==> config.mk <==
export PLATFORM = asap7
export DESIGN_NAME = fetch_unit
export DESIGN_NICKNAME = d
export VERILOG_FILES = /design/src/rtl/fetch_unit_pkg.sv /design/src/rtl/fetch_unit.sv
export SDC_FILE = /design/constraint.sdc
export NUM_CORES = 1
export LEC_CHECK = 0
export BUFFER_PORTS_ARGS = -buffer_cell BUFx2_ASAP7_75t_R
export CORE_MARGIN = 3
export CORE_UTILIZATION = 30
export CORNER = WC
export DETAILED_ROUTE_END_ITERATION = 10
export HOLD_SLACK_MARGIN = 12.0
export PLACE_DENSITY = 0.6
export SYNTH_ARGS = -nofsm -noshare
export SYNTH_HDL_FRONTEND = slang
export SYNTH_SLANG_ARGS = --single-unit
==> constraint.sdc <==
# times in ps, capacitances in fF
create_clock -name CLK -period 710 [get_ports CLK]
set_input_delay 142 -clock CLK [delete_from_list [all_inputs] [get_ports CLK]]
set_output_delay 142 -clock CLK [all_outputs]
set_load 1 [all_outputs]
==> src/rtl/fetch_unit_pkg.sv <==
// Shared types for the instruction-fetch stage: machine word, fetch FSM states
// and the IF/ID pipeline register layout.
package fetch_unit_pkg;

  typedef logic [31:0] word_t;

  localparam word_t NOP = 32'h0000_0000;

  typedef enum logic [1:0] {
    RUN,
    DRAIN,
    HALT
  } fetch_state_t;

  typedef struct packed {
    logic  valid;
    word_t instr;
    word_t pc;
    word_t npc;
  } ifid_t;

  localparam ifid_t IFID_BUBBLE = '{valid: 1'b0, instr: NOP, pc: '0, npc: '0};

endpackage

==> src/rtl/fetch_unit.sv <==
// Instruction-fetch stage: PC register, imem request handshake, one-entry hold
// buffer and IF/ID register, with squash-safe redirect and halt handling.
module fetch_unit
  import fetch_unit_pkg::*;
#(
  parameter logic [31:0] PC_INIT = 32'h0000_0000,
  parameter int unsigned PC_STEP = 4
) (
  input  logic        CLK,
  input  logic        RST,
  input  logic        pc_WEN,
  input  logic        ifid_stall,
  input  logic        ifid_FLUSH,
  input  logic        BranchTaken,
  input  logic [31:0] branch_target,
  input  logic        halt,
  output logic        imemREN,
  output logic [31:0] imemaddr,
  input  logic        ihit,
  input  logic [31:0] imemload,
  output logic        ifid_valid,
  output logic [31:0] ifid_instr,
  output logic [31:0] ifid_pc,
  output logic [31:0] ifid_npc
);

  localparam word_t STEP = word_t'(PC_STEP);

  fetch_state_t state, state_next;
  word_t        pc, pc_next;
  word_t        redirect, redirect_next;
  logic         req_active, req_active_next;
  logic         hold_valid, hold_valid_next;
  word_t        hold_instr, hold_instr_next;
  word_t        hold_pc, hold_pc_next;
  ifid_t        ifid, ifid_next;

  logic hit;             // request completes this cycle
  logic in_flight;       // a request will still be outstanding after this edge
  logic accept;          // completed word is on the correct path and kept
  logic branch_eff;      // redirect actually applies (halt has priority)
  logic ifid_takes_word; // IF/ID is free to take the word arriving now

  always_comb begin
    // NOTE: every signal gets a default before any branch so no path leaves it unassigned (no latches).
    imemREN         = !RST && (req_active || (state == RUN && pc_WEN && !hold_valid));
    imemaddr        = pc;
    hit             = imemREN && ihit;
    in_flight       = imemREN && !ihit;
    branch_eff      = BranchTaken && !halt && (state != HALT);
    accept          = hit && (state == RUN) && !BranchTaken && !halt;
    ifid_takes_word = !ifid_FLUSH && !ifid_stall && !hold_valid;

    state_next      = state;
    pc_next         = pc;
    redirect_next   = redirect;
    req_active_next = in_flight;
    hold_valid_next = hold_valid;
    hold_instr_next = hold_instr;
    hold_pc_next    = hold_pc;
    ifid_next       = ifid;

    // Halt wins over everything; an outstanding word drains in HALT with req_active set.
    if (halt) begin
      state_next = HALT;
    end else begin
      case (state)
        RUN: begin
          if (BranchTaken) begin
            // The memory latched pc; it cannot move until the in-flight word returns.
            if (in_flight) begin
              redirect_next = branch_target;
              state_next    = DRAIN;
            end else begin
              pc_next = branch_target;
            end
          end else if (accept) begin
            pc_next = pc + STEP;
          end
        end
        DRAIN: begin
          if (hit) begin
            pc_next    = BranchTaken ? branch_target : redirect;
            state_next = RUN;
          end else if (BranchTaken) begin
            redirect_next = branch_target;
          end
        end
        HALT: ;
        default: state_next = RUN;
      endcase
    end

    if (branch_eff) begin
      hold_valid_next = 1'b0;
    end else if (accept && !ifid_takes_word) begin
      hold_valid_next = 1'b1;
      hold_instr_next = imemload;
      hold_pc_next    = pc;
    end else if (hold_valid && !ifid_FLUSH && !ifid_stall) begin
      hold_valid_next = 1'b0;
    end

    if (ifid_FLUSH) begin
      ifid_next = IFID_BUBBLE;
    end else if (ifid_stall) begin
      ifid_next = ifid;
    end else if (hold_valid) begin
      ifid_next = '{valid: 1'b1, instr: hold_instr, pc: hold_pc, npc: hold_pc + STEP};
    end else if (accept) begin
      ifid_next = '{valid: 1'b1, instr: imemload, pc: pc, npc: pc + STEP};
    end else begin
      ifid_next = IFID_BUBBLE;
    end
  end

  always_ff @(posedge CLK) begin
    // NOTE: sequential state uses non-blocking assignments so all registers update from pre-edge values.
    if (RST) begin
      state      <= RUN;
      pc         <= PC_INIT;
      redirect   <= '0;
      req_active <= 1'b0;
      hold_valid <= 1'b0;
      hold_instr <= '0;
      hold_pc    <= '0;
      ifid       <= IFID_BUBBLE;
    end else begin
      state      <= state_next;
      pc         <= pc_next;
      redirect   <= redirect_next;
      req_active <= req_active_next;
      hold_valid <= hold_valid_next;
      hold_instr <= hold_instr_next;
      hold_pc    <= hold_pc_next;
      ifid       <= ifid_next;
    end
  end

  assign ifid_valid = ifid.valid;
  assign ifid_instr = ifid.instr;
  assign ifid_pc    = ifid.pc;
  assign ifid_npc   = ifid.npc;

endmodule

==> results.cfg, run 1 <==
[run_status]
status = finished clean

[clocking]
cts_resized = 0
clock_path_buffers = 3
cts_setup_buffers = 0
cts_buffers = 16
htree_levels = 1
clk_latency_ps = 127
postCtsHoldBufs = 0
path_clk_slew_ps = 22
ctsRootBufferMaster = BUFx8
cts_tree = built
clock_sinks = 227

[critical_path]
worstPathCellList = OR5x1 > OR4x2 > OR5x1 > OA21x2 > OR3x1 > AOI221x1
cp_common_cell = OR5x1
slowest_stage = OR5x1
cp-start-kind = register
end_kind = register
cp_max_fo = 8
cp_slowest_stage_delay_ps = 123
cp.required_ps = 801
r2r_start = imemaddr[5]$_SDFFE_PP0P_
reg2reg_to = ifid_npc[25]$_SDFFE_PP0N_
reg2regPathDepth = 6
worstSetupPathType = reg -> reg
reg2reg_slack_ps = 93
cp.arrival_ps = 708

[sta]
fmax_mhz = 1620
finalWorstPathRequiredPeriod_ps = 617
worstMarginPinSlew_ps = 261
slew_violations = 0
grt_setup_unrepaired = no
hold_viol = 0
setup_viol_count_final = 0
tns_ps = 0
hold_slack_ps = 35.5
clock_skew_ps = 13.3
relSlewSlack_pct = 18.5
fin_crit_sh_pct = 87.0
fin_ws_ps = 92.6

[flow_run]
max-cap-violations = 0

[drt]
drc = 0
drtIter0Drc = 330
ant_nets = 0
vias = 12925
first_pass_iters = 4
drt-total-wl_mm = 5.16
wl_m4_um = 632
wl_m2_mm = 2.01
wl_m3_mm = 2.24
wl_per_cell_um = 3.21
top_layer = M5
viasPerCell = 8.03

[placement]
port_buffers = 201
post-place-ws_ps = 88.2
place_hpwl_mm = 3.82
dp.cells = 1581
gp_congestion = 0.577

[yosys]
synth_nets = 1538
synth-main-ff-cell = DFFHQNx1
yosys_register_bits = 227
synthArstFlopShare_pct = 0
netlist.area_leader.share_pct = 36.7
ys_warn_count = 1
yosysTopAreaCell = DFFHQNx1
syn_area_um2 = 180
syn_avg_cell_area_um2 = 0.123
synth_cells = 1466
yosysSeqAreaShare_pct = 36.7
synth_cell_types = 38
synthTopCellsByArea = DFFHQNx1, OA211x2, BUFx2

[floorplan]
dieWidth_um = 30.5
core_um2 = 588
die_y_um = 30.5
start_util_pct = 30.6
io_pins = 202
die_area_um2 = 930
num_rows = 89

[layout]
final_cell_mix = DFFHQNx1, BUFx2, INVx1
final_common_cell = DFFHQNx1
drive_gt1_share_pct = 41.6
area_delta_synth_final_pct = 4.33
layout.nets = 1493
n_antenna_cell = 0
fin_cells = 1609

[worst_hold_path]
hold_depth = 2
hp-class = in -> reg
whs_endpoint = req_active$_SDFF_PP0_
worstHoldStart = ihit

[global_routing]
grt_pass1_wl_mm = 7.35
grt_use_total_pct = 6.37
grt-ovfl-total = 0
grt_pass1_vias = 11214
grt_max_degree = 92

[pwr]
leakagePower_nw = 2450
power.density_nw_per_um2 = 3410
ir_drop_v = 0.00134
## metrics by stage
step | total power [mW] | util [%] | instance area [um^2]
finish | 0.641 | 32.0 | 188
CTS | 0.646 | 32.0 | 188
global route | 0.660 | 32.0 | 188
global placement | 0.400 | 30.8 | 181
floorplan | 0.385 | - | 180
detailed placement | 0.401 | 30.8 | 181
## cell families (layout without fill, tap and decap cells)
family	after synthesis	count (layout)	share of synthesized area [%]
DFF	227	227	36.7
buffers and inverters	470	435	16.3
and+or+nand+nor	290	290	14.6
xor gates and xnor gates	30	30	2.70
AOI/OAI and AO/OA	448	448	29.6
adders and majority gates	1	1	0.0728
## power by group
part	switching, mW	internal [mW]	leakage, nW
clock network	0.117	0.134	131
registers	0.00791	0.311	586
logic	0.0373	0.0324	1730
total	0.162	0.477	2450
## worst max-delay path by stage
stage | startpoint | endpoint
2_1_floorplan | BranchTaken | hold_pc[10]$_SDFFE_PP0P_
3_3_place_gp | BranchTaken | imemaddr[13]$_SDFFE_PP0P_
3_5_place_dp | BranchTaken | imemaddr[13]$_SDFFE_PP0P_
4_1_cts | imemaddr[5]$_SDFFE_PP0P_ | ifid_npc[25]$_SDFFE_PP0N_
5_1_grt | imemaddr[5]$_SDFFE_PP0P_ | ifid_npc[25]$_SDFFE_PP0N_
6_report | imemaddr[5]$_SDFFE_PP0P_ | ifid_npc[25]$_SDFFE_PP0N_
## flip-flops by register name (all words and copies together), names as in the netlist
name / count
hold_instr: 32
hold_pc: 32
ifid_instr: 32
ifid_pc: 32
imemaddr: 32
redirect: 32
ifid_npc: 30
state: 2
hold_valid: 1
ifid_valid: 1
req_active: 1
## cells in the mapped netlist, drive strengths merged (25+ instances only)
cell / count
OAI21: 25
DFFHQN: 227
AO221: 48
AO21: 62
OA22: 29
BUF: 286
INV: 184
XNOR2: 26
OR2: 48
OA21: 29
AOI21: 40
OR3: 46
NAND2: 105
OA211: 178
## metal layers
layer | track usage (%) | vias up
M4 | 3.00 | 151
M7 | 0 | -
M6 | 0 | 0
M2 | 14.5 | 7109
M1 | - | 4807
M3 | 11.6 | 858
M5 | 2.05 | 0
## cell type report
class / count / area (um^2)
clock buffers: 23 / 5.69
clock inverters: 5 / 1.20
fillers: 2727 / 400
inverters: 184 / 8.15
multi-input cells: 769 / 84.7
flip-flops and latches: 227 / 66.2
well taps: 178 / 5.19
repair buffers: 223 / 16.8
## critical path: cells and delay by family, from the launching register on
| kind | cells | cell delay [ps] |
|---|---|---|
| DFF | 1 | 120 |
| AOI/OAI and AO/OA | 2 | 76 |
| and+or+nand+nor | 4 | 385 |
Power figures use the tool's default switching activity.
==> run 2: changes to the inputs <==
--- a/config.mk
+++ b/config.mk
@@ -5,6 +5,7 @@
 export SDC_FILE = /design/constraint.sdc
 export NUM_CORES = 1
 export LEC_CHECK = 0
+export ABC_AREA = 1
 export BUFFER_PORTS_ARGS = -buffer_cell BUFx2_ASAP7_75t_R
 export CORE_MARGIN = 3
 export CORE_UTILIZATION = 30
==> run 2 against run 1 <==
  * First-iteration DRC count is 23% lower
  * Cell count is 26% higher
  * Power is 5.9% higher
  * Register-to-register slack better by 51 ps
  * Clock skew is 1.9 ps lower
  * Synthesized cell count is 13% higher
  * Worst setup slack better by 51 ps
  * Core utilization is 1.8 points higher
  * Synthesized area is 9.5% higher
  * Combinational power is 38% higher
  * Hold slack better by 24 ps
  * Critical path type unchanged
  * Critical endpoint is now redirect[25]$_SDFFE_PP0P_
==> results.cfg, run 2 <==
[placement]
dp.cells = 2001
port_buffers = 201
gp_congestion = 0.545
placed_area_um2 = 213
place_hpwl_mm = 4.26

[global_routing]
grt-ovfl-total = 0
grt_pass1_vias = 12852
grt_pass1_wl_mm = 7.97
grt_max_degree = 78
grt_use_total_pct = 6.30

[clocking]
cts_buffers = 16
cts_resized = 0
clk_latency_ps = 124
clock_sinks = 227
cts_setup_buffers = 0
cts_tree = built
htree_levels = 1
postCtsHoldBufs = 0
path_clk_slew_ps = 22
ctsRootBufferMaster = BUFx8
clock_path_buffers = 3

[sta]
tns_ps = 0
setup_viol_count_final = 0
hold_slack_ps = 59.0
relSlewSlack_pct = 18.6
fmax_mhz = 1770
clock_skew_ps = 11.4
finalWorstPathRequiredPeriod_ps = 566
grt_setup_unrepaired = no
fin_crit_sh_pct = 79.7
hold_viol = 0
worstMarginPinSlew_ps = 260
slew_violations = 0

[pwr]
leakagePower_nw = 2650
power.density_nw_per_um2 = 3090
ir_drop_v = 0.00149
p_total_mw = 0.679

[yosys]
yosys_register_bits = 227
yosysSeqAreaShare_pct = 33.5
netlist.area_leader.share_pct = 33.5
yosysTopAreaCell = DFFHQNx1
synth_nets = 1729
synthTopCellsByArea = DFFHQNx1, AOI21x1, AO21x1
syn_avg_cell_area_um2 = 0.119
yosysMostFrequentCell = AOI21x1
ys_warn_count = 1
syn_area_um2 = 197
synthTopCellsByCount = AOI21x1, DFFHQNx1, AO21x1
synth_cell_types = 29
synth-main-ff-cell = DFFHQNx1
synthArstFlopShare_pct = 0
synth_cells = 1657

[drt]
vias = 14307
ant_nets = 0
wl_per_cell_um = 2.67
first_pass_iters = 6
drt-total-wl_mm = 5.42
drc = 0
viasPerCell = 7.05
drtIter0Drc = 255

[critical_path]
worstSetupPathType = reg -> reg
reg2reg_slack_ps = 144
cp-start-kind = register
end_kind = register
cp_max_fo = 30
cp.arrival_ps = 656
cp.required_ps = 800

[layout]
drive_gt1_share_pct = 26.6
seqCellArea_um2 = 66.2
final_common_cell = AOI21x1
final_cell_mix = AOI21x1, DFFHQNx1, AO21x1
n_antenna_cell = 0
fin_cells = 2029
multi_input_area_um2 = 114
design_area_um2 = 220
layout.nets = 1855
area_delta_synth_final_pct = 11.3
fillers = 3121

[run_status]
status = finished clean

[flow_run]
max-cap-violations = 0

[worst_hold_path]
hp-class = in -> reg

[floorplan]
die_y_um = 31.6
core_um2 = 650
die_area_um2 = 1000
dieWidth_um = 31.6
start_util_pct = 30.4
num_rows = 94
io_pins = 202
run 2: cell count changes in the layout (fill, tap and decap cells not counted), sizes merged, moves of 19 or more:
| cell | delta |
|---|---|
| XNOR2 | -22 |
| OA22 | -29 |
| AND2 | +38 |
| AO221 | -43 |
| NAND3 | +19 |
| NAND2 | +111 |
| OR3 | -40 |
| OR2 | -39 |
| AO21 | +162 |
| AOI21 | +207 |
| NOR2 | +122 |
| OA21 | +85 |
| OA211 | -178 |
run 2: where the power goes:
part / internal (mW) / leakage [nW] / switching (mW) / total (mW)
sequential: 0.310 / 586 / 0.00765 / 0.318
combinational: 0.0404 / 1920 / 0.0563 / 0.0986
clock: 0.151 / 143 / 0.111 / 0.262
run 2: worst paths after layout:
path	endpoint	depth (start not counted)	start
max	redirect[25]$_SDFFE_PP0P_	9	hold_valid$_SDFFE_PP0P_
min	ifid_instr[27]$_SDFFE_PP0N_	3	imemload[27]
max reg2reg	redirect[25]$_SDFFE_PP0P_	9	hold_valid$_SDFFE_PP0P_
min reg2reg	hold_pc[1]$_SDFFE_PP0P_	1	hold_pc[1]$_SDFFE_PP0P_
run 2: logic make-up after synthesis:
family          Yosys count  share of synthesized area (%)
buf+inv                 297                           8.58
xor+xnor                 25                           2.03
compound gates          639                           34.1
simple gates            469                           21.8
flops                   227                           33.5
run 2: metrics by stage:
| stage | setup WS [ps] | util (%) |
|---|---|---|
| 2_1_floorplan | 166 | - |
| 3_3_place_gp | 105 | 32.8 |
| 3_5_place_dp | 87.6 | 32.8 |
| 4_1_cts | 141 | 33.8 |
| 5_1_grt | 116 | 33.8 |
| 6_report | 144 | 33.8 |
run 2: area by class of cell:
type | instances | share of cell area [%]
tap | 236 | 3.13
sequential | 227 | 30.2
timing repair buffer | 231 | 8.06
multi-input combinational | 1133 | 52.0
inverter | 174 | 3.55
clock inverter | 3 | 0.0996
clock buffer | 25 | 2.97
run 2: per-layer routing:
layer / wire [um] / GRT usage, % / share of wire, % / vias to the layer above
M3: 2390 / 11.7 / 44 / 720
M4: 597 / 2.70 / 11 / 126
M6: 0 / 0 / 0 / 0
M5: 195 / 1.45 / 3.6 / 2
M2: 2240 / 14.9 / 41 / 7817
M7: 0 / 0 / 0 / -
M1: - / - / - / 5642
run 2: worst max-delay path: stages, from the launching register on:
cell      delay, ps
DFFHQNx3        118
NAND2x1          32
OAI21x1          30
NAND2x2          33
OAI21x1          29
OAI21x1          34
NAND2x2          54
INVx2           133
NAND2x1          37
AOI21x1          25
==> run 3: changes to the inputs <==
==> constraint.sdc (replaced) <==
# times in ps, capacitances in fF
create_clock -name CLK -period 535 [get_ports CLK]
set_input_delay 107 -clock CLK [delete_from_list [all_inputs] [get_ports CLK]]
set_output_delay 107 -clock CLK [all_outputs]
set_load 1 [all_outputs]
==> run 3 against run 2 <==
  * Cell count grew 1.3%
  * Count of clock-buffer cells in the layout shrank 2
  * Sequential power grew 33%
  * Non-clock buffer count grew 27
  * Clock power grew 29%
  * Die area is the same
  * Critical path depth shrank 1
  * Cell area grew 0.98%
==> results.cfg, run 3 (same netlist as run 2, synthesis figures left out) <==
[global_routing]
grt-ovfl-total = 0
grt_max_degree = 78
grt_pass1_wl_mm = 8.06
grt_pass1_vias = 13009
grt_use_total_pct = 6.39

[worst_hold_path]
hp-class = in -> reg
worstHoldStart = imemload[31]
whs_endpoint = ifid_instr[31]$_SDFFE_PP0N_
hold_depth = 3

[sta]
finalWorstPathRequiredPeriod_ps = 499
fmax_mhz = 2000
fin_crit_sh_pct = 93.3
slew_violations = 0
relSlewSlack_pct = 21.3
hold_slack_ps = 23.1
grt_setup_unrepaired = no
worstMarginPinSlew_ps = 252
tns_ps = 0
hold_viol = 0
clock_skew_ps = 10.5
setup_viol_count_final = 0

[critical_path]
reg2reg_to = imemaddr[0]$_SDFFE_PP0P_
reg2reg_slack_ps = 36
critPathBufInv = 2
cp_slowest_stage_delay_ps = 118
cp.arrival_ps = 592
slowest_stage = BUFx2
end_kind = register
cp_common_cell = NOR2x1
cp_max_fo = 26
crit_family = simple AND/OR/NAND/NOR gates
reg2regPathDepth = 8
worstPathCellList = INVx1 > NOR2x1 > NOR2x1 > BUFx2 > NOR2x1 > NAND2x1 > OAI21x1 > AOI21x1
cp.required_ps = 628
r2r_start = state[1]$_SDFFE_PP0P_
cp-start-kind = register
worstSetupPathType = reg -> reg

[clocking]
path_clk_slew_ps = 21
cts_resized = 0
htree_levels = 1
clk_latency_ps = 122
clock_sinks = 227
ctsRootBufferMaster = BUFx8
postCtsHoldBufs = 0
cts_setup_buffers = 0
cts_tree = built
cts_buffers = 16
clock_path_buffers = 3

[layout]
n_antenna_cell = 0
final_cell_mix = AOI21x1, BUFx2, DFFHQNx1
area_delta_synth_final_pct = 12.4
final_common_cell = AOI21x1
layout.nets = 1882
drive_gt1_share_pct = 27.7

[floorplan]
io_pins = 202
start_util_pct = 30.4
die_y_um = 31.6
dieWidth_um = 31.6
die_area_um2 = 1000
num_rows = 94
core_um2 = 650

[placement]
gp_congestion = 0.553
place_hpwl_mm = 4.37
port_buffers = 201

[drt]
drtIter0Drc = 221
wl_per_cell_um = 2.70
ant_nets = 0
first_pass_iters = 4
drc = 0
wl_m2_mm = 2.29
wl_m4_um = 587
viasPerCell = 7.07
wl_m3_mm = 2.48
drt-total-wl_mm = 5.54
vias = 14539

[pwr]
ir_drop_v = 0.00201
leakagePower_nw = 2710
power.density_nw_per_um2 = 4020
p_total_mw = 0.891

[flow_run]
max-cap-violations = 0

[run_status]
status = finished clean
==> run 3: worst max path at each step <==
| stage | startpoint | to | slack [ps] | cells after the start |
|---|---|---|---|---|
| after floorplan | RST | redirect[27]$_SDFFE_PP0P_ | 26 | 10 |
| after global placement | BranchTaken | imemaddr[6]$_SDFFE_PP0P_ | 44 | 8 |
| after detailed placement | BranchTaken | imemaddr[6]$_SDFFE_PP0P_ | 35 | 8 |
| after CTS | state[1]$_SDFFE_PP0P_ | imemaddr[0]$_SDFFE_PP0P_ | 34 | 8 |
| after global routing | state[1]$_SDFFE_PP0P_ | imemaddr[0]$_SDFFE_PP0P_ | 10 | 8 |
| final | state[1]$_SDFFE_PP0P_ | imemaddr[0]$_SDFFE_PP0P_ | 36 | 8 |
==> run 3: cell type report <==
class	count	area (um^2)
fillers	3143	428
multi-input cells	1133	114
flip-flops and latches	227	66.2
repair buffers	258	20.2
inverters	174	7.80
well taps	236	6.88
clock buffers	23	6.08
clock inverters	4	0.321
==> run 3: worst reg2reg max path, delay by kind of cell (launching register included) <==
| family | cells | stage delay (ps) |
|---|---|---|
| and+or+nand+nor | 4 | 167 |
| DFF | 1 | 101 |
| buffers and inverters | 2 | 162 |
| AOI/OAI and AO/OA | 2 | 41 |
==> run 3: layer usage <==
| layer | up-vias | GRT usage [%] |
|---|---|---|
| M7 | - | 0 |
| M6 | 0 | 0 |
| M5 | 2 | 1.20 |
| M4 | 133 | 2.84 |
| M3 | 711 | 12.0 |
| M2 | 7998 | 15.0 |
| M1 | 5695 | - |
==> run 3: stage by stage <==
step	worst slack [ps]	cell area [um^2]	util (%)	cells
after global routing	10.0	222	34.1	2055
final	35.9	222	34.1	2055
after floorplan	25.7	197	-	1657
after global placement	43.6	215	33.1	2028
after CTS	33.5	222	34.1	2055
after detailed placement	34.8	215	33.1	2028
==> run 3: power by group <==
part	switching [mW]	internal, mW	total [mW]
combinational	0.0756	0.0545	0.132
clock	0.149	0.187	0.337
sequential	0.00989	0.411	0.422
